--- src/rtl/sample_buf_rd_ctrl.sv ---
// Read/write controller for the circular sample memory: tracks the write pointer
// and fill level, and serves age-addressed reads from two round-robin requesters.
module sample_buf_rd_ctrl #(
  parameter int MEM_SIZE   = 30,
  parameter int DATA_WIDTH = 16,
  parameter int ADDR_WIDTH = 5
) (
  input  logic                    clk,
  input  logic                    rst,
  input  logic                    wr_en_i,
  input  logic                    clr_i,
  output logic [ADDR_WIDTH-1:0]   mem_wr_addr_o,
  output logic                    mem_rd_en_o,
  output logic [ADDR_WIDTH-1:0]   mem_rd_addr_o,
  input  logic [DATA_WIDTH-1:0]   mem_rd_data_i,
  output logic [ADDR_WIDTH-1:0]   fill_o,
  input  logic [1:0]              req_i,
  input  logic [2*ADDR_WIDTH-1:0] age_i,
  output logic [1:0]              ack_o,
  output logic [DATA_WIDTH-1:0]   data_o,
  output logic                    err_o
);

  typedef enum logic [1:0] {IDLE, ISSUE, CAPTURE, RESP} state_t;

  localparam logic [ADDR_WIDTH-1:0] LAST_ADDR = ADDR_WIDTH'(MEM_SIZE - 1);
  localparam logic [ADDR_WIDTH-1:0] FULL_FILL = ADDR_WIDTH'(MEM_SIZE);

  state_t                  state_q, state_d;
  logic [ADDR_WIDTH-1:0]   wr_ptr_q, wr_ptr_d;
  logic [ADDR_WIDTH-1:0]   fill_q, fill_d;
  logic [ADDR_WIDTH-1:0]   phys_q, phys_d;
  logic                    grant_q, grant_d;
  logic                    last_grant_q, last_grant_d;
  logic [DATA_WIDTH-1:0]   data_q, data_d;
  logic                    err_q, err_d;
  logic [ADDR_WIDTH-1:0]   age_sel;

  function automatic logic [ADDR_WIDTH-1:0] wrap_inc(input logic [ADDR_WIDTH-1:0] ptr);
    return (ptr == LAST_ADDR) ? '0 : ptr + 1'b1;
  endfunction

  function automatic logic [ADDR_WIDTH-1:0] sat_inc(input logic [ADDR_WIDTH-1:0] cnt);
    return (cnt == FULL_FILL) ? cnt : cnt + 1'b1;
  endfunction

  // Bias by MEM_SIZE-1 so the subtraction never goes negative; only called with age < fill.
  function automatic logic [ADDR_WIDTH-1:0] age_to_phys(input logic [ADDR_WIDTH-1:0] ptr,
                                                        input logic [ADDR_WIDTH-1:0] age);
    logic [ADDR_WIDTH:0] sum;
    sum = {1'b0, ptr} + (ADDR_WIDTH+1)'(MEM_SIZE - 1) - {1'b0, age};
    if (sum >= (ADDR_WIDTH+1)'(MEM_SIZE)) begin
      sum = sum - (ADDR_WIDTH+1)'(MEM_SIZE);
    end
    return sum[ADDR_WIDTH-1:0];
  endfunction

  always_comb begin
    wr_ptr_d = wr_ptr_q;
    fill_d   = fill_q;
    if (clr_i) begin
      wr_ptr_d = '0;
      fill_d   = '0;
    end else if (wr_en_i) begin
      wr_ptr_d = wrap_inc(wr_ptr_q);
      fill_d   = sat_inc(fill_q);
    end
  end

  always_comb begin
    state_d      = state_q;
    grant_d      = grant_q;
    last_grant_d = last_grant_q;
    phys_d       = phys_q;
    data_d       = data_q;
    err_d        = err_q;
    age_sel      = '0;
    mem_rd_en_o  = 1'b0;
    ack_o        = 2'b00;
    case (state_q)
      IDLE: begin
        if (|req_i) begin
          if (&req_i) begin
            grant_d      = ~last_grant_q;
            last_grant_d = ~last_grant_q;
          end else begin
            grant_d = req_i[1];
          end
          age_sel = grant_d ? age_i[2*ADDR_WIDTH-1:ADDR_WIDTH] : age_i[ADDR_WIDTH-1:0];
          // Pointer and fill are sampled here; later writes cannot disturb this read.
          if (age_sel >= fill_q) begin
            err_d   = 1'b1;
            data_d  = '0;
            state_d = RESP;
          end else begin
            phys_d  = age_to_phys(wr_ptr_q, age_sel);
            state_d = ISSUE;
          end
        end
      end
      ISSUE: begin
        mem_rd_en_o = 1'b1;
        state_d     = CAPTURE;
      end
      CAPTURE: begin
        data_d  = mem_rd_data_i;
        err_d   = 1'b0;
        state_d = RESP;
      end
      RESP: begin
        ack_o[grant_q] = 1'b1;
        state_d        = IDLE;
      end
      default: state_d = IDLE;
    endcase
  end

  always_ff @(posedge clk) begin
    if (rst) begin
      state_q      <= IDLE;
      wr_ptr_q     <= '0;
      fill_q       <= '0;
      phys_q       <= '0;
      grant_q      <= 1'b0;
      last_grant_q <= 1'b1;
      data_q       <= '0;
      err_q        <= 1'b0;
    end else begin
      state_q      <= state_d;
      wr_ptr_q     <= wr_ptr_d;
      fill_q       <= fill_d;
      phys_q       <= phys_d;
      grant_q      <= grant_d;
      last_grant_q <= last_grant_d;
      data_q       <= data_d;
      err_q        <= err_d;
    end
  end

  assign mem_wr_addr_o = wr_ptr_q;
  assign mem_rd_addr_o = phys_q;
  assign fill_o        = fill_q;
  assign data_o        = data_q;
  assign err_o         = err_q;

endmodule

--- config.mk ---
export PLATFORM = ihp-sg13g2
export DESIGN_NAME = sample_buf_rd_ctrl
export DESIGN_NICKNAME = d
export VERILOG_FILES = /design/src/rtl/sample_buf_rd_ctrl.sv
export SDC_FILE = /design/constraint.sdc
export NUM_CORES = 1
export LEC_CHECK = 0
export BUFFER_PORTS_ARGS = -buffer_cell sg13g2_buf_4
export CAP_MARGIN = 20
export CORE_MARGIN = 20
export CORE_UTILIZATION = 49
export DETAILED_ROUTE_END_ITERATION = 12
export GPL_TIMING_DRIVEN = 0
export HOLD_SLACK_MARGIN = 0.1
export PLACE_DENSITY = 0.77
export SYNTH_ARGS = -nofsm -noshare
export SYNTH_HDL_FRONTEND = slang
export SYNTH_SLANG_ARGS = --single-unit
--- constraint.sdc ---
create_clock -name clk -period 1.6 [get_ports clk]
set_input_delay 0 -clock clk [delete_from_list [all_inputs] [get_ports clk]]
set_output_delay 0 -clock clk [all_outputs]
set_load 0.03 [all_outputs]
--- ihp-sg13g2_excerpts/config.mk ---
# Excerpt of ihp-sg13g2/config.mk
# The design's config.mk overrides what is set with ?=.
export DONT_USE_CELLS += \
sg13g2_lgcp_1 \
sg13g2_sighold \
sg13g2_slgcp_1 \
sg13g2_dfrbp_2
export IO_PLACER_V ?= Metal2
export IO_PLACER_H ?= Metal3
export CORE_MARGIN ?= 17.5
export PLACE_DENSITY ?= 0.65
export MIN_ROUTING_LAYER    ?= Metal2
export MAX_ROUTING_LAYER    ?= Metal5
--- ihp-sg13g2_excerpts/tech.lef ---
# Excerpt of ihp-sg13g2/lef/sg13g2_tech.lef
LAYER Metal2
  TYPE ROUTING ;
  DIRECTION VERTICAL ;
  PITCH 0.48 ;
  WIDTH 0.20 ;
END Metal2
LAYER Metal3
  TYPE ROUTING ;
  DIRECTION HORIZONTAL ;
  PITCH 0.42 ;
  WIDTH 0.20 ;
END Metal3
LAYER Metal4
  TYPE ROUTING ;
  DIRECTION VERTICAL ;
  PITCH 0.48 ;
  WIDTH 0.20 ;
END Metal4
LAYER Metal5
  TYPE ROUTING ;
  DIRECTION HORIZONTAL ;
  PITCH 0.42 ;
  WIDTH 0.20 ;
END Metal5
# Excerpt of ihp-sg13g2/lef/sg13g2_stdcell.lef
SITE CoreSite
  CLASS CORE ;
  SIZE 0.48 BY 3.78 ;
END CoreSite
--- ihp-sg13g2_excerpts/setRC.tcl ---
# Excerpt of ihp-sg13g2/setRC.tcl
# Resistance in kohm and capacitance in pF, per um of wire. Final timing uses extracted values instead.
set_layer_rc -layer Metal2 -resistance 2.53519E-03 -capacitance 1.69121E-04
set_layer_rc -layer Metal3 -resistance 1.54329E-03 -capacitance 1.82832E-04
set_layer_rc -layer Metal4 -resistance 6.31424E-04 -capacitance 1.66454E-04
set_layer_rc -layer Metal5 -resistance 6.84051E-04 -capacitance 8.57431E-05
set_wire_rc -signal -resistance 2.07259E-03 -capacitance 1.73072E-04
set_wire_rc -clock -resistance 2.48603E-03 -capacitance 1.44812E-04
--- ihp-sg13g2_excerpts/cells.lib ---
/* An excerpt, not the whole library; the values are those that the flow read. It holds, for a
   selection of cell families, the type with the most instances after synthesis of the first run. It
   also covers part of the worst setup path after layout of the first run. Delay tables are given
   for some arcs of that path. Of an arc's conditions, only those that set its delay on the path are
   kept. Other cells, attributes and tables are omitted. */
/* ihp-sg13g2/lib/sg13g2_stdcell_typ_1p20V_25C.lib */
library (sg13g2_stdcell_typ_1p20V_25C) {
  delay_model : table_lookup;
  capacitive_load_unit (1,pf);
  leakage_power_unit : "1pW";
  time_unit : "1ns";
  voltage_unit : "1V";
  input_threshold_pct_fall : 50;
  input_threshold_pct_rise : 50;
  nom_temperature : 25;
  nom_voltage : 1.2;
  output_threshold_pct_fall : 50;
  output_threshold_pct_rise : 50;
  slew_lower_threshold_pct_fall : 20;
  slew_lower_threshold_pct_rise : 20;
  slew_upper_threshold_pct_fall : 80;
  slew_upper_threshold_pct_rise : 80;
  operating_conditions (sg13g2_stdcell_typ_1p20V_25C) {
    process : 1;
    temperature : 25;
    voltage : 1.2;
  }
  lu_table_template (TIMING_DELAY_7x7ds1) {
    variable_1 : input_net_transition;
    variable_2 : total_output_net_capacitance;
  }
  cell (sg13g2_a21o_1) {
    area : 12.7008;
    cell_leakage_power : 158.296;
    pin (X) {
      direction : "output";
      function : "((A1*A2)+B1)";
    }
    pin (A1) {
      direction : "input";
      capacitance : 0.00271758;
      rise_capacitance : 0.00270998;
      fall_capacitance : 0.00272519;
    }
    pin (A2) {
      direction : "input";
      capacitance : 0.00280734;
      rise_capacitance : 0.00285139;
      fall_capacitance : 0.00276328;
    }
    pin (B1) {
      direction : "input";
      capacitance : 0.00263163;
      rise_capacitance : 0.00269596;
      fall_capacitance : 0.00256731;
    }
  }
  cell (sg13g2_a221oi_1) {
    area : 14.5152;
    pin (Y) {
      direction : "output";
      function : "!((A1*A2)+(B1*B2)+C1)";
      timing () {
        related_pin : "C1";
        timing_sense : negative_unate;
        timing_type : combinational;
        when : "(!A1 * !A2 * B1 * !B2)";
        cell_rise (TIMING_DELAY_7x7ds1) {
          index_1 ("0.0186, 0.0966, 0.174, 0.3294, 0.6408, 1.263, 2.5074");
          index_2 ("0.001, 0.0234, 0.039, 0.0648, 0.108, 0.18, 0.3");
          values ( \
            "0.0608354, 0.227885, 0.341697, 0.529318, 0.843513, 1.36626, 2.23792", \
            "0.0892334, 0.26018, 0.37449, 0.563122, 0.87719, 1.40026, 2.27207", \
            "0.109292, 0.292247, 0.406441, 0.594483, 0.909389, 1.43285, 2.30499", \
            "0.137198, 0.353747, 0.473468, 0.66322, 0.977477, 1.50082, 2.3732", \
            "0.175883, 0.451569, 0.591102, 0.796462, 1.11776, 1.64131, 2.51338", \
            "0.228116, 0.588272, 0.763505, 1.01112, 1.37087, 1.91693, 2.78838", \
            "0.29925, 0.771963, 1.00366, 1.3207, 1.76815, 2.39893, 3.33436" \
          );
        }
      }
    }
    pin (A1) {
      direction : "input";
      capacitance : 0.00296655;
      rise_capacitance : 0.00294125;
      fall_capacitance : 0.00299185;
    }
    pin (A2) {
      direction : "input";
      capacitance : 0.00300247;
      rise_capacitance : 0.00305076;
      fall_capacitance : 0.00295419;
    }
    pin (B1) {
      direction : "input";
      capacitance : 0.00292453;
      rise_capacitance : 0.00291621;
      fall_capacitance : 0.00293285;
    }
    pin (B2) {
      direction : "input";
      capacitance : 0.00302059;
      rise_capacitance : 0.00308525;
      fall_capacitance : 0.00295594;
    }
    pin (C1) {
      direction : "input";
      capacitance : 0.0028559;
      rise_capacitance : 0.00293337;
      fall_capacitance : 0.00277843;
    }
  }
  cell (sg13g2_and2_1) {
    area : 9.072;
    cell_leakage_power : 137.61;
    pin (X) {
      direction : "output";
      function : "(A*B)";
    }
    pin (A) {
      direction : "input";
      capacitance : 0.00254256;
      rise_capacitance : 0.00254437;
      fall_capacitance : 0.00254074;
    }
    pin (B) {
      direction : "input";
      capacitance : 0.00253612;
      rise_capacitance : 0.0025895;
      fall_capacitance : 0.00248274;
    }
  }
  cell (sg13g2_dfrbpq_1) {
    area : 48.9888;
    cell_leakage_power : 510.516;
    pin (Q) {
      direction : "output";
      function : "IQ";
    }
    pin (CLK) {
      direction : "input";
      capacitance : 0.00276968;
      rise_capacitance : 0.00296935;
      fall_capacitance : 0.00253673;
    }
    pin (D) {
      direction : "input";
      capacitance : 0.00141962;
      rise_capacitance : 0.00140953;
      fall_capacitance : 0.00142972;
    }
    pin (RESET_B) {
      direction : "input";
      capacitance : 0.00508666;
      rise_capacitance : 0.00509659;
      fall_capacitance : 0.00507838;
    }
    ff (IQ,IQN) {
      clear : "RESET_B'";
      clocked_on : "CLK";
      next_state : "D";
    }
  }
  cell (sg13g2_nand2_1) {
    area : 7.2576;
    cell_leakage_power : 81.2456;
    pin (Y) {
      direction : "output";
      function : "!(A*B)";
    }
    pin (A) {
      direction : "input";
      capacitance : 0.00288593;
      rise_capacitance : 0.00292764;
      fall_capacitance : 0.00284422;
    }
    pin (B) {
      direction : "input";
      capacitance : 0.00297812;
      rise_capacitance : 0.00309603;
      fall_capacitance : 0.0028602;
    }
  }
  cell (sg13g2_nor2_1) {
    area : 7.2576;
    cell_leakage_power : 82.9235;
    pin (Y) {
      direction : "output";
      function : "!(A+B)";
    }
    pin (A) {
      direction : "input";
      capacitance : 0.00304068;
      rise_capacitance : 0.00301218;
      fall_capacitance : 0.00306918;
    }
    pin (B) {
      direction : "input";
      capacitance : 0.00291906;
      rise_capacitance : 0.00299277;
      fall_capacitance : 0.00284534;
    }
  }
  cell (sg13g2_nor3_1) {
    area : 9.072;
    pin (Y) {
      direction : "output";
      function : "!(A+B+C)";
      timing () {
        related_pin : "C";
        timing_sense : negative_unate;
        timing_type : combinational;
        cell_fall (TIMING_DELAY_7x7ds1) {
          index_1 ("0.0186, 0.0966, 0.174, 0.3294, 0.6408, 1.263, 2.5074");
          index_2 ("0.001, 0.0234, 0.039, 0.0648, 0.108, 0.18, 0.3");
          values ( \
            "0.0238641, 0.073307, 0.106512, 0.161756, 0.253213, 0.406276, 0.661392", \
            "0.0474234, 0.119443, 0.155677, 0.211543, 0.303687, 0.456569, 0.71159", \
            "0.0598103, 0.153787, 0.196343, 0.257812, 0.352501, 0.50582, 0.760773", \
            "0.0751983, 0.2049, 0.259877, 0.334762, 0.441658, 0.601925, 0.857949", \
            "0.0941247, 0.279164, 0.354322, 0.453758, 0.587643, 0.774778, 1.05012", \
            "0.113784, 0.379457, 0.488376, 0.625412, 0.808695, 1.04882, 1.38001", \
            "0.127289, 0.50184, 0.662337, 0.86494, 1.12072, 1.45502, 1.88945" \
          );
        }
      }
    }
    pin (A) {
      direction : "input";
      capacitance : 0.00301098;
      rise_capacitance : 0.00297013;
      fall_capacitance : 0.00305182;
    }
    pin (B) {
      direction : "input";
      capacitance : 0.00302226;
      rise_capacitance : 0.00301265;
      fall_capacitance : 0.00303188;
    }
    pin (C) {
      direction : "input";
      capacitance : 0.00289876;
      rise_capacitance : 0.00297618;
      fall_capacitance : 0.00282134;
    }
  }
  cell (sg13g2_o21ai_1) {
    area : 9.072;
    pin (Y) {
      direction : "output";
      function : "!((A1+A2)*B1)";
      timing () {
        related_pin : "A2";
        timing_sense : negative_unate;
        timing_type : combinational;
        cell_fall (TIMING_DELAY_7x7ds1) {
          index_1 ("0.0186, 0.0966, 0.174, 0.3294, 0.6408, 1.263, 2.5074");
          index_2 ("0.001, 0.0234, 0.039, 0.0648, 0.108, 0.18, 0.3");
          values ( \
            "0.0393224, 0.133673, 0.19786, 0.304057, 0.481726, 0.777599, 1.27088", \
            "0.0625656, 0.168741, 0.233757, 0.340186, 0.518086, 0.81456, 1.30742", \
            "0.0752713, 0.197652, 0.26575, 0.373535, 0.551716, 0.848064, 1.34173", \
            "0.0903018, 0.244209, 0.320506, 0.435625, 0.617644, 0.914489, 1.40805", \
            "0.105905, 0.314431, 0.408094, 0.540585, 0.739224, 1.04678, 1.54334", \
            "0.119384, 0.412472, 0.536391, 0.703169, 0.938571, 1.28172, 1.80436", \
            "0.127418, 0.532428, 0.707497, 0.935265, 1.23622, 1.65535, 2.25106" \
          );
        }
      }
    }
    pin (A1) {
      direction : "input";
      capacitance : 0.00337155;
      rise_capacitance : 0.00346418;
      fall_capacitance : 0.00327892;
    }
    pin (A2) {
      direction : "input";
      capacitance : 0.0033406;
      rise_capacitance : 0.00352754;
      fall_capacitance : 0.00315366;
    }
    pin (B1) {
      direction : "input";
      capacitance : 0.00320963;
      rise_capacitance : 0.00329962;
      fall_capacitance : 0.00311964;
    }
  }
}
Word-level counts from Yosys, hierarchy flattened

Index checks and enable logic that the tools add are counted.

Bits in registers: 36
Input bits: 32
Output and inout bits: 35
Logic and storage cells: 57

$add $sub $neg: 5
$lt $le $gt $ge: 4
Equality and inequality tests: 7
Multiplexer cells: 19
Bitwise operators: 3
Reduce and logical (&&, ||, !) cells: 11

Operators by type and width:

| operator              | number |
|---|---|
| $mux W16              | 2 |
| $pmux W16 S2          | 1 |
| $mux W5               | 3 |
| $add A5 B1 Y5 const B | 2 |
| $eq A5 B5 Y1 const B  | 2 |
| $pmux W2 S4           | 1 |
| $mux W1               | 7 |
| $add A5 B5 Y6 const B | 1 |
| $ge A6 B5 Y1 const B  | 1 |
| $mux W2               | 3 |
| $reduce_and A2 Y1     | 3 |
| $reduce_and A3 Y1     | 2 |
| $sub A6 B5 Y6         | 1 |
| $ge A5 B5 Y1          | 1 |
| $sub A5 B5 Y5 const B | 1 |
| $eq A2 B2 Y1 const B  | 2 |
| $ne A2 B2 Y1 const B  | 2 |
| $reduce_and A4 Y1     | 1 |
| $reduce_or A2 Y1      | 2 |
| $not A1 Y1            | 3 |
| $eq A2 B1 Y1 const B  | 1 |
| $logic_not A2 Y1      | 1 |
| $lt A1 B2 Y1 const B  | 1 |
| $pmux W1 S2           | 1 |
| 4 further kinds       | 4 |

Logic depth before layout (Yosys ltp)

Gate-level depths: netlist of the first run.

Depth in word-level cells: 9
Mapped depth: 12
Gate-level depth less buffers: 9

Worst setup path before layout of the first run

OpenSTA, ideal clock, no wires.

Path type: reg2reg
From: reg last_grant_q
To: reg data_q[10] (netlist: data_o[10])
Library setup time: 0.117 ns
Data arrival time: 1.615 ns
Required time: 1.483 ns
Setup slack: -0.132 ns
Cell stages (with the launch flop): 13
Buffers on the path: 3
Period minus slack after synthesis: 1.732 ns
Path through: dfrbpq_1 and2_1 buf_4 nor2_1 mux2_1 a22oi_1 o21ai_1 a221oi_1 buf_4 o21ai_1 a21oi_2 buf_8 a21o_1

Longest elaborated chain between the ends: 8

RTL lines:

| element                     | line | RTL |
|---|---|---|
| from (decl)                 | 34   | `logic last_grant_q, last_grant_d;` |
| from (signal assigned)      | 134  | `last_grant_q <= last_grant_d;` |
| $not A1 Y1                  | 84   | `grant_d = ~last_grant_q;` |
| $mux W1                     | 83   | `if (&req_i) begin` |
| $mux W1                     | 82   | `if (\|req_i) begin` |
| $mux W1                     | 80   | `case (state_q)` |
| $mux W5                     | 89   | `age_sel = grant_d ? age_i[2*ADDR_WIDTH-1:ADDR_WIDTH] : age_i[ADDR_WIDTH-1:0];` |
| $ge A5 B5 Y1                | 91   | `if (age_sel >= fill_q) begin` |
| $ne A2 B2 Y1 (no line)      | --   |  |
| $reduce_and A3 Y1 (no line) | --   |  |
| to (signal assigned)        | 135  | `data_q <= data_d;` |
| to (decl)                   | 35   | `logic [DATA_WIDTH-1:0] data_q, data_d;` |

No other way between the ends. The select of a mux whose other input is x is not followed.
A chain may end at the register's enable or synchronous reset.

Worst setup path after layout of the first run

From: reg last_grant_q
To: reg phys_q[3] (netlist: mem_rd_addr_o[3])

Longest elaborated chain between the ends: 8
Elaborated cells on any way between the ends: 12
Those cells by class: add/sub: 2; order compare: 2; mux: 5; bitwise: 2; reduce/logical: 1

RTL lines:

| element                                              | line   | RTL |
|---|---|---|
| $not A1 Y1 *                                         | 84     |  |
| $mux W1 *                                            | 83     |  |
| $mux W1 *                                            | 82     |  |
| $mux W1 *                                            | 80     |  |
| $mux W5 *                                            | 89     |  |
| $sub A6 B5 Y6 / $ge A5 B5 Y1 (equally long branches) | 51, 91 |  |
| $sub A5 B5 Y5, or another cell as far along          | 53     | `sum = sum - (ADDR_WIDTH+1)'(MEM_SIZE);` |
| $mux W5 / $reduce_and A3 Y1 (equally long branches)  | --     |  |
| to (signal assigned)                                 | 132    | `phys_q <= phys_d;` |
| to (decl)                                            | 32     | `logic [ADDR_WIDTH-1:0] phys_q, phys_d;` |

Mark *: on every way between the ends. The rest lies on a longest branch, timed or not. The select of a mux whose other input is x is not followed.

Cells and area after synthesis of the first run, for the excerpt's cell types

Instances and area:

| cell type                     | number | area (sq um) |
|---|---|---|
| dfrbpq_1                      | 36     | 1,763.6 |
| and2_1                        | 26     | 235.9 |
| nor2_1                        | 25     | 181.4 |
| a21o_1                        | 18     | 228.6 |
| nand2_1                       | 18     | 130.6 |
| o21ai_1                       | 13     | 117.9 |
| a221oi_1                      | 10     | 145.2 |
| nor3_1                        | 7      | 63.5 |
| types not in the excerpt (29) | 124    | 1,347.9 |
| total                         | 277    | 4,214.7 |

Cell delays on the worst setup path of the routed design of the first run

With extracted wires. A load is pins plus wire; the timer also models wire resistance, so a delay can differ from the table's value at that load.

Path type: reg2reg
Launch clock arrival: 0.2237 ns

Arc by arc:

| cell type | arc      | transitions  | wire delay to the input (ns) | input transition (ns) | load capacitance (pF) | arc delay (ns) | arrival at the output (ns) |
|---|---|---|---|---|---|---|---|
| dfrbpq_2  | CLK -> Q | rise -> rise | 0.0000                       | 0.0411                | 0.0212                | 0.2098         | 0.4335 |
| and2_1    | A -> X   | rise -> rise | 0.0004                       | 0.0551                | 0.0048                | 0.0931         | 0.5270 |
| buf_4     | A -> X   | rise -> rise | 0.0000                       | 0.0335                | 0.0379                | 0.1088         | 0.6358 |
| o21ai_1   | A2 -> Y  | rise -> fall | 0.0006                       | 0.0530                | 0.0088                | 0.0844         | 0.7208 |
| buf_2     | A -> X   | fall -> fall | 0.0000                       | 0.0833                | 0.0085                | 0.1014         | 0.8222 |
| a22oi_1   | B2 -> Y  | fall -> rise | 0.0001                       | 0.0279                | 0.0058                | 0.0807         | 0.9030 |
| buf_2     | A -> X   | rise -> rise | 0.0001                       | 0.0905                | 0.0271                | 0.1305         | 1.0336 |
| buf_2     | A -> X   | rise -> rise | 0.0010                       | 0.0660                | 0.0101                | 0.0929         | 1.1274 |
| buf_1     | A -> X   | rise -> rise | 0.0001                       | 0.0333                | 0.0118                | 0.0877         | 1.2153 |
| nor3_1    | C -> Y   | rise -> fall | 0.0001                       | 0.0566                | 0.0074                | 0.0525         | 1.2679 |
| a221oi_1  | C1 -> Y  | fall -> rise | 0.0001                       | 0.0465                | 0.0075                | 0.1201         | 1.3881 |
| xor2_1    | A -> X   | rise -> rise | 0.0001                       | 0.1639                | 0.0127                | 0.1997         | 1.5878 |
| nor3_1    | C -> Y   | rise -> fall | 0.0001                       | 0.1370                | 0.0044                | 0.0664         | 1.6544 |
| mux2_1    | A0 -> X  | fall -> fall | 0.0000                       | 0.0638                | 0.0060                | 0.1323         | 1.7867 |
| or3_1     | A -> X   | fall -> fall | 0.0001                       | 0.0430                | 0.0050                | 0.1548         | 1.9416 |

Data arrival time: 1.9416 ns
Required time: 1.7119 ns
Setup slack: -0.2297 ns

==> flow_summary.toml, run 1 <==
[routing]
metal2_length_mm = 6.086
dr.pass1.iters = 4
drc = 0
routed_via_density = 5.498
vias = 2496
ant_nets = 0
drt_wl_total_mm = 10.49
wl_per_cell_um = 23.10
wl_metal3_mm = 3.972
drtIter0Drc = 131
wl_metal4_um = 428

[sta]
drv_fanout = 0
period_share_pct = 114.4
worst_pin_slew_ns = 0.2990
holdWs_ns = 0.1283
fmax_mhz = 546.5
slew_headroom_pct = 88.07
fin_skew_ns = 0.004621
setup_violations = 21
setup_ws_ns = -0.2297
finalHoldViolCount = 0
finalCriticalPeriod_ns = 1.830
drv_slew = 0
rsz0062_at_grt = "true"

[power_and_ir_drop]
powerDensity_nw_per_um2 = 337.9
ir_drop_mv = 3.139
p_leak_uw = 0.1565

[min_path]
min-delay-start = "req_i[0]"
min_path_cells = 3
min_to = "state_q[0]"
min_path_type = "input pin to flop"

[finish]
syn2layout_area_growth_pct = 50.19
final_area_um2 = 6330
fin_util_pct = 79.01
fin_nets = 481
layout-drive-gt1-share_pct = 25.11
final_cell_count_no_fill = 454
n_fill_cell = 347
n_antenna_cell = 0

[worst_setup_path]
end_kind = "flop"
critPathLaunchType = "flop"
r2r_cells = 14
cp.required_ns = 1.71
timing.rr.end = "mem_rd_addr_o[3]"
cp_max_fo = 7
critical_path_class = "flop to flop"
reg2reg_from = "last_grant_q"
cp.arrival_ns = 1.94
rrSetupSlack_ns = -0.23

[clock_network]
cts_root_buf = "buf_4"
clkSinkCount = 36
clkSlewWorstSetupHoldPaths_ns = 0.04
h-tree-depth = 3
numCtsBuffers = 9
cts_tree = "built"
clockBufferDepth = 2
clock_latency_ns = 0.23

[global_routing]
grt_max_degree = 9
grt_usage_pct = 8.208
grt_pass1_vias = 2496
grt_overflow = 0
grt_pass1_wl_mm = 16.15
antenna_found_initial = 0

[status]
status = "finished, violations left"
violations = "setup timing"

[logic_synthesis]
synth_top_cells_by_count = "36 x dfrbpq_1, 26 x and2_1, 25 x nor2_1"
avgSynthCellArea_um2 = 15.22
synth_ff_type = "dfrbpq_1"
synth_area_leader_cell = "dfrbpq_1"
yosysSeqAreaShare_pct = 41.84
netlist_top_cells_area = "dfrbpq_1 42%, and2_1 5.6%, a21o_1 5.4%, nor2_1 4.3%, a21oi_1 3.9%"
yosysTopAreaCellShare_pct = 41.84
ys_types = 37
synth.cell_area_um2 = 4215
yosys_warnings = 1
yosysMostFrequentCell = "dfrbpq_1"
ys_ff_latch = 36
synth_cells = 277

[floorplan]
ios = 67
chipHeight_um = 132.7
coreArea_um2 = 8012
initial_core_util_pct = 52.60
design.die.area_um2 = 17620
tapCellCount = 0
rows = 23
die_w_um = 132.7

[place]
dp.cells = 389
dpl_cell_area_um2 = 5523
dpl.hpwl_mm = 7.670
portBuffers = 66
post-place-ws_ns = -0.4558
gp_congestion = 0.4909

[flow_run]
drv_cap = 0
## critical path: stages (launching register included)
cell      delay, ns
dfrbpq_2       0.21
and2_1         0.09
buf_4          0.11
o21ai_1        0.08
buf_2          0.10
a22oi_1        0.08
buf_2          0.13
buf_2          0.09
buf_1          0.09
nor3_1         0.05
a221oi_1       0.12
xor2_1         0.20
nor3_1         0.07
mux2_1         0.13
or3_1          0.15
## report_power, final
part	switching, uW	internal [uW]
logic	201	204
clock network	229	235
registers	16.0	1250
total	446	1690
## layout by cell type (no fill, tap or decap), drive strengths merged, types with 9 or more instances in the layout
master	instances
a221oi	10
buf	128
nand2	20
a21o	18
xnor2	11
a21oi	19
dfrbpq	36
inv	17
o21ai	13
and2	26
nand3	16
dlygate4sd3	20
nor2	25
nand2b	9
tiehi	36
## cell type report
class,instances,area (um2),share of cell area [%]
flip-flops and latches,36,1767,27.92
inverters,13,74.39,1.175
clock buffers,12,152.4,2.408
plain buffers,10,108.9,1.720
tie cells,36,261.3,4.127
repair buffers,126,1631,25.77
clock inverters,4,21.77,0.3439
multi-input cells,217,2313,36.54
## flip-flops by register name, indices dropped and copies added (netlist names)
signal         count
data_o            16
mem_rd_addr_o      5
grant_q            1
last_grant_q       1
err_o              1
mem_wr_addr_o      5
state_q            2
fill_o             5
## kinds of logic (layout without fill, tap and decap cells)
family / count (synthesis) / in the layout / share of synthesized area [%]
other cells: 1 / 36 / 0.1722
simple gates: 130 / 130 / 27.81
buf+inv: 23 / 165 / 4.219
flops: 36 / 36 / 41.84
mux: 7 / 7 / 3.616
compound gates: 65 / 65 / 17.17
xor+xnor: 15 / 15 / 5.166
## per-layer routing
| layer | track usage [%] | share of wire [%] |
|---|---|---|
| Metal5 | 0 | 0 |
| Metal4 | 0.5626 | 4.1 |
| Metal3 | 11.23 | 38 |
| Metal2 | 22.58 | 58 |
## worst max path at each step
stage                            start                to  slack (ns)  cells past startpoint
after floorplan           last_grant_q        data_o[10]       -0.03                     12
after global placement    last_grant_q         data_o[7]       -0.27                     12
after detailed placement  last_grant_q        data_o[10]       -0.46                     13
after CTS                 last_grant_q  mem_rd_addr_o[4]       -0.14                     13
after global routing      last_grant_q  mem_rd_addr_o[2]       -0.38                     14
final                     last_grant_q  mem_rd_addr_o[3]       -0.23                     14
## timing repair
action / 4_1_cts / 5_1_grt
gates resized for setup: 15 / 6
hold buffers: 20 / 0
pin swaps: 26 / 10
setup endpoints to repair: 23 / 23
setup buffers: 26 / 3
hold endpoints to repair: 27 / 0
## through the flow
| step | power, uW | TNS, ns |
|---|---|---|
| 2_1_floorplan | 1483 | -0.3090 |
| 3_3_place_gp | 1600 | -4.762 |
| 3_5_place_dp | 1614 | -6.862 |
| 4_1_cts | 2123 | -2.447 |
| 5_1_grt | 2218 | -6.885 |
| 6_report | 2139 | -3.448 |
Power figures use the tool's default switching activity.
==> run 2, diff against run 1 <==
--- a/config.mk
+++ b/config.mk
@@ -5,14 +5,15 @@
 export SDC_FILE = /design/constraint.sdc
 export NUM_CORES = 1
 export LEC_CHECK = 0
+export ABC_AREA = 1
 export BUFFER_PORTS_ARGS = -buffer_cell sg13g2_buf_4
 export CAP_MARGIN = 20
 export CORE_MARGIN = 20
-export CORE_UTILIZATION = 49
+export CORE_UTILIZATION = 47
 export DETAILED_ROUTE_END_ITERATION = 12
 export GPL_TIMING_DRIVEN = 0
 export HOLD_SLACK_MARGIN = 0.1
-export PLACE_DENSITY = 0.77
+export PLACE_DENSITY = 0.76
 export SYNTH_ARGS = -nofsm -noshare
 export SYNTH_HDL_FRONTEND = slang
 export SYNTH_SLANG_ARGS = --single-unit
==> flow_summary.toml, run 2 <==
[routing]
drt_wl_total_mm = 9.042
drc = 0
drtIter0Drc = 153
vias = 2150
routed_via_density = 5.095
ant_nets = 0
dr.pass1.iters = 4
wl_per_cell_um = 21.43

[logic_synthesis]
synth_area_leader_cell = "dfrbpq_1"
ys_ff_latch = 36
synth.cell_area_um2 = 3661
netlist_top_cells_area = "dfrbpq_1 48%, nor2_1 7.5%, nand2_1 6.5%, a22oi_1 5.3%, inv_1 4.9%"
yosysMostFrequentCell = "nor2_1"
ys_types = 25
avgSynthCellArea_um2 = 14.19
yosys_warnings = 1
synth_ff_type = "dfrbpq_1"
synth_top_cells_by_count = "38 x nor2_1, 36 x dfrbpq_1, 33 x inv_1, 33 x nand2_1, 18 x a22oi_1"
yosysSeqAreaShare_pct = 48.18
synth_cells = 258
yosysTopAreaCellShare_pct = 48.18

[finish]
syn2layout_area_growth_pct = 58.03
n_fill_cell = 311
n_antenna_cell = 0
largest_reg_flops = 16
fin_nets = 452
layout-drive-gt1-share_pct = 27.73
final_cell_count_no_fill = 422
fin_util_pct = 79.21
final_common_cell = "buf_4"
final_cell_mix = "74 x buf_4, 36 x inv_1, 36 x tiehi, 35 x nor2_1, 35 x dfrbpq_1"
final_area_um2 = 5786

[sta]
finalCriticalPeriod_ns = 1.653
setup_ws_ns = -0.05309
fin_skew_ns = 0.008196
drv_fanout = 0
setup_violations = 4
worst_pin_slew_ns = 0.3425
fmax_mhz = 604.9
drv_slew = 0
tns_ns = -0.1183
finalHoldViolCount = 0
period_share_pct = 103.3
slew_headroom_pct = 86.34
rsz0062_at_grt = "true"

[place]
gp_congestion = 0.5029
dpl_cell_area_um2 = 4895
dpl.hpwl_mm = 6.532
portBuffers = 65
dp.cells = 363
post-place-ws_ns = -0.4338

[global_routing]
grt_overflow = 0
grt_usage_pct = 7.592
grt_pass1_wl_mm = 13.54
grt_max_degree = 9
grt_pass1_vias = 2165
antenna_found_initial = 0

[clock_network]
cts_root_buf = "buf_4"
h-tree-depth = 3
clockBufferDepth = 2
cts_tree = "built"
clock_latency_ns = 0.23
clkSlewWorstSetupHoldPaths_ns = 0.05
clkSinkCount = 36
numCtsBuffers = 9

[floorplan]
tapCellCount = 0
design.die.area_um2 = 16450
chipHeight_um = 128.3
ios = 67
die_w_um = 128.3
initial_core_util_pct = 50.12
coreArea_um2 = 7305
rows = 22

[worst_setup_path]
r2r_cells = 18
cp.required_ns = 1.71
end_kind = "flop"
cp.arrival_ns = 1.77
cp_max_fo = 8
critical_path_class = "input pin to flop"
critPathLaunchType = "input pin"

[power_and_ir_drop]
powerDensity_nw_per_um2 = 368.5
ir_drop_mv = 3.494
p_leak_uw = 0.1442

[status]
status = "finished, violations left"
violations = "setup timing"

[flow_run]
drv_cap = 0

[min_path]
min_path_cells = 5
min_path_type = "input pin to flop"
-- run 2: cell count changes in the layout (fill, tap and decap cells not counted), moves of 5 or more --
cell      change
nor3_1        +7
inv_1        +21
nand4_1       -6
and2_1       -26
nand2_2      +14
nor2_1       +13
a21oi_1       -5
a21o_1       -17
buf_1        -10
nand2_1       +9
buf_2         -9
a221oi_1     -10
a22oi_1      +13
-- run 2: final cells by class --
type | count | area, um2 | area share [%]
Sequential cell | 36 | 1765 | 30.51
Multi-Input combinational cell | 181 | 1709 | 29.54
Timing Repair Buffer | 116 | 1629 | 28.16
Tie cell | 36 | 261.3 | 4.516
Inverter | 34 | 192.3 | 3.324
Clock buffer | 9 | 130.6 | 2.258
Buffer | 6 | 76.20 | 1.317
Clock inverter | 4 | 21.77 | 0.3763
-- run 2: what timing repair did --
| action | 4_1_cts | 5_1_grt |
|---|---|---|
| resized for setup | 11 | 20 |
| endpoints found under the setup margin | 21 | 19 |
| setup buffers | 16 | 9 |
| pin swaps | 11 | 11 |
| cloned | 0 | 0 |
| hold endpoints to repair | 29 | 0 |
| hold buffers | 24 | 0 |
-- run 2: cells by family after synthesis --
| logic type | Yosys count | synth area share (%) |
|---|---|---|
| compound gates | 47 | 12.62 |
| other cells | 1 | 0.1983 |
| buf+inv | 40 | 6.790 |
| flops | 36 | 48.18 |
| simple gates | 126 | 29.04 |
| xor+xnor | 8 | 3.172 |
-- run 2: path summary, 6_finish.rpt --
kind         slack [ns]    startpoint          endpoint
max               -0.05      req_i[1]  mem_rd_addr_o[2]
min                0.16      req_i[0]           grant_q
max reg2reg       -0.04  last_grant_q  mem_rd_addr_o[2]
min reg2reg        0.31         err_o             err_o
-- run 2: critical path, stage by stage --
cell and delay [ns]:
dlygate4sd3_1 0.38, buf_8 0.09, nand2_2 0.07, buf_8 0.09, buf_16 0.07, nand2b_2 0.03, nand3_1 0.07, buf_4 0.10
nand2_2 0.04, nand2_2 0.09, nand2_2 0.06, xnor2_1 0.10, nand2_1 0.09, nor2_2 0.09, nand2_2 0.07, nand2_2 0.08
nand3_1 0.09, nor2b_2 0.11, nor2b_2 0.04
-- run 2: per-layer routing --
metal	wire (um)	up-vias	GRT usage, %	share of wire (%)
Metal1	-	1166	-	-
Metal2	5457	919	21.15	60
Metal3	3192	65	10.37	35
Metal4	392	0	0.2317	4.3
Metal5	0	-	0	0
-- run 2: report_power, final --
part	internal [uW]	total (uW)	switching, uW
sequential	1250	1270	15.8
clock	213	425	212
combinational	217	436	219
total	1680	2130	447
-- run 2: metrics by stage --
| stage | power [uW] | hold WS, ns |
|---|---|---|
| after floorplan | 1481 | 0.1246 |
| after global placement | 1591 | 0.1917 |
| after detailed placement | 1605 | 0.1963 |
| after CTS | 2094 | 0.1258 |
| after global routing | 2217 | 0.1704 |
| final | 2132 | 0.1557 |
==> run 3, diff against run 2 <==
--- a/config.mk
+++ b/config.mk
@@ -8,6 +8,7 @@
 export ABC_AREA = 1
 export BUFFER_PORTS_ARGS = -buffer_cell sg13g2_buf_4
 export CAP_MARGIN = 20
+export CORE_ASPECT_RATIO = 0.9
 export CORE_MARGIN = 20
 export CORE_UTILIZATION = 47
 export DETAILED_ROUTE_END_ITERATION = 12
==> flow_summary.toml, run 3 (synthesized netlist as in run 2, its figures left out) <==
[sta]
tns_ns = -0.1256
fmax_mhz = 603.8
drv_fanout = 0
setup_violations = 3
slew_headroom_pct = 87.71
finalHoldViolCount = 0
setup_ws_ns = -0.05622
drv_slew = 0
worst_pin_slew_ns = 0.3080
fin_skew_ns = 0.006888
rsz0062_at_grt = "true"
period_share_pct = 103.5
finalCriticalPeriod_ns = 1.656

[global_routing]
grt_max_degree = 9
grt_overflow = 0
grt_pass1_wl_mm = 13.93
grt_pass1_vias = 2165
grt_usage_pct = 7.741
antenna_found_initial = 0

[worst_setup_path]
slowest_stage = "dfrbpq_2"
critical_path_class = "flop to flop"
slowest_delay_ns = 0.19
timing.rr.end = "mem_rd_addr_o[3]"
startpoint = "last_grant_q"
path_cells = "nand2_2 -> buf_2 -> nand3_1 -> nand3_1 -> inv_1 -> nand3_1 -> a21oi_2 -> nor2_2 -> nor2b_2 -> xnor2_1 -> nand2_2 -> nand2_2 -> nand2_2 -> nand2_1 -> nand2_2 -> a21oi_2"
cp.arrival_ns = 1.76
critPathLaunchType = "flop"
critPathBufInv = 2
end_kind = "flop"
reg2reg_from = "last_grant_q"
cp-endpoint = "mem_rd_addr_o[3]"
cp_max_fo = 5
r2r_cells = 16
critical-path-top-delay-family = "simple AND/OR/NAND/NOR gates"
crit_top_cell = "nand2_2"
cp.required_ns = 1.70
cp_num_cells = 16
rrSetupSlack_ns = -0.06

[power_and_ir_drop]
powerDensity_nw_per_um2 = 369.1
ir_drop_mv = 4.521
p_leak_uw = 0.1436

[routing]
metal2_length_mm = 5.630
drtIter0Drc = 127
top_layer_used = "Metal4"
wl_per_cell_um = 21.73
vias = 2172
drc = 0
wl_metal3_mm = 3.171
routed_via_density = 5.123
drt_wl_total_mm = 9.215
ant_nets = 0
wl_metal4_um = 413
dr.pass1.iters = 4

[floorplan]
ios = 67
chipHeight_um = 123.7
die_w_um = 133.0
rows = 21
initial_core_util_pct = 49.79
design.die.area_um2 = 16460
coreArea_um2 = 7354
tapCellCount = 0

[finish]
layout-drive-gt1-share_pct = 27.12
syn2layout_area_growth_pct = 58.03
n_fill_cell = 325
final_area_um2 = 5786
n_antenna_cell = 0
fin_util_pct = 78.68
final_common_cell = "buf_4"
largest_reg_flops = 16
fin_nets = 454
final_cell_mix = "75 x buf_4, 37 x inv_1, 36 x nor2_1, 36 x tiehi, 35 x dfrbpq_1"

[clock_network]
numCtsBuffers = 9
clockBufferDepth = 2
clkSlewWorstSetupHoldPaths_ns = 0.04
h-tree-depth = 3
clock_latency_ns = 0.22
clkSinkCount = 36
cts_root_buf = "buf_4"
cts_tree = "built"

[place]
gp_congestion = 0.4904
dpl_cell_area_um2 = 4895
dpl.hpwl_mm = 6.435
post-place-ws_ns = -0.4107
portBuffers = 65

[status]
violations = "setup timing"
status = "finished, violations left"

[min_path]
min-delay-start = "req_i[1]"
min_path_type = "input pin to flop"

[flow_run]
drv_cap = 0
-- run 3: how the worst min path moves through the flow --
stage,to,slack [ns],cells past startpoint
after floorplan,mem_wr_addr_o[0],0.12,2
after global placement,data_o[13],0.19,3
after detailed placement,data_o[13],0.20,3
after CTS,grant_q,0.11,5
after global routing,grant_q,0.16,5
final,grant_q,0.15,6
-- run 3: metal layers --
layer   track usage [%]  vias to the layer above
Metal4           0.1417                        0
Metal1                -                     1172
Metal5                0                        -
Metal2            22.24                      944
Metal3            10.12                       56
-- run 3: what timing repair did --
item / CTS / global route
setup endpoints to repair: 21 / 23
resized for setup: 13 / 15
setup buffers: 21 / 11
hold endpoints to repair: 29 / 0
gates cloned: 0 / 0
pin swaps: 11 / 12
hold buffers: 24 / 0
-- run 3: metrics by stage --
stage / hold slack, ns / total power, uW / cells
after global placement: 0.1915 / 1590 / 358
after detailed placement: 0.1975 / 1601 / 363
after floorplan: 0.1246 / 1481 / 293
after CTS: 0.1066 / 2103 / 420
final: 0.1495 / 2136 / 424
after global routing: 0.1641 / 2223 / 424
-- run 3: report_power, final --
part	internal, uW	total [uW]	switching (uW)
clock network	213	426	212
logic	219	439	219
registers	1250	1270	17.2
total	1690	2140	449
-- run 3: area by class of cell --
cell class                      instances  area [um2]  area share (%)
Clock buffer                            9       130.6           2.258
Inverter                               34       190.5           3.293
Timing Repair Buffer                  118        1635           28.25
Buffer                                  6       76.20           1.317
Multi-Input combinational cell        181        1706           29.48
Tie cell                               36       261.3           4.516
Sequential cell                        36        1765           30.51
Clock inverter                          4       21.77          0.3763
-- run 3: worst reg2reg max path: stages, from the launching register on --
cell and delay (ns):
dfrbpq_2 0.19, nand2_2 0.05, buf_2 0.10, nand3_1 0.06, nand3_1 0.18, inv_1 0.08, nand3_1 0.13, a21oi_2 0.12
nor2_2 0.06, nor2b_2 0.07, xnor2_1 0.13, nand2_2 0.08, nand2_2 0.08, nand2_2 0.05, nand2_1 0.05, nand2_2 0.05
a21oi_2 0.06
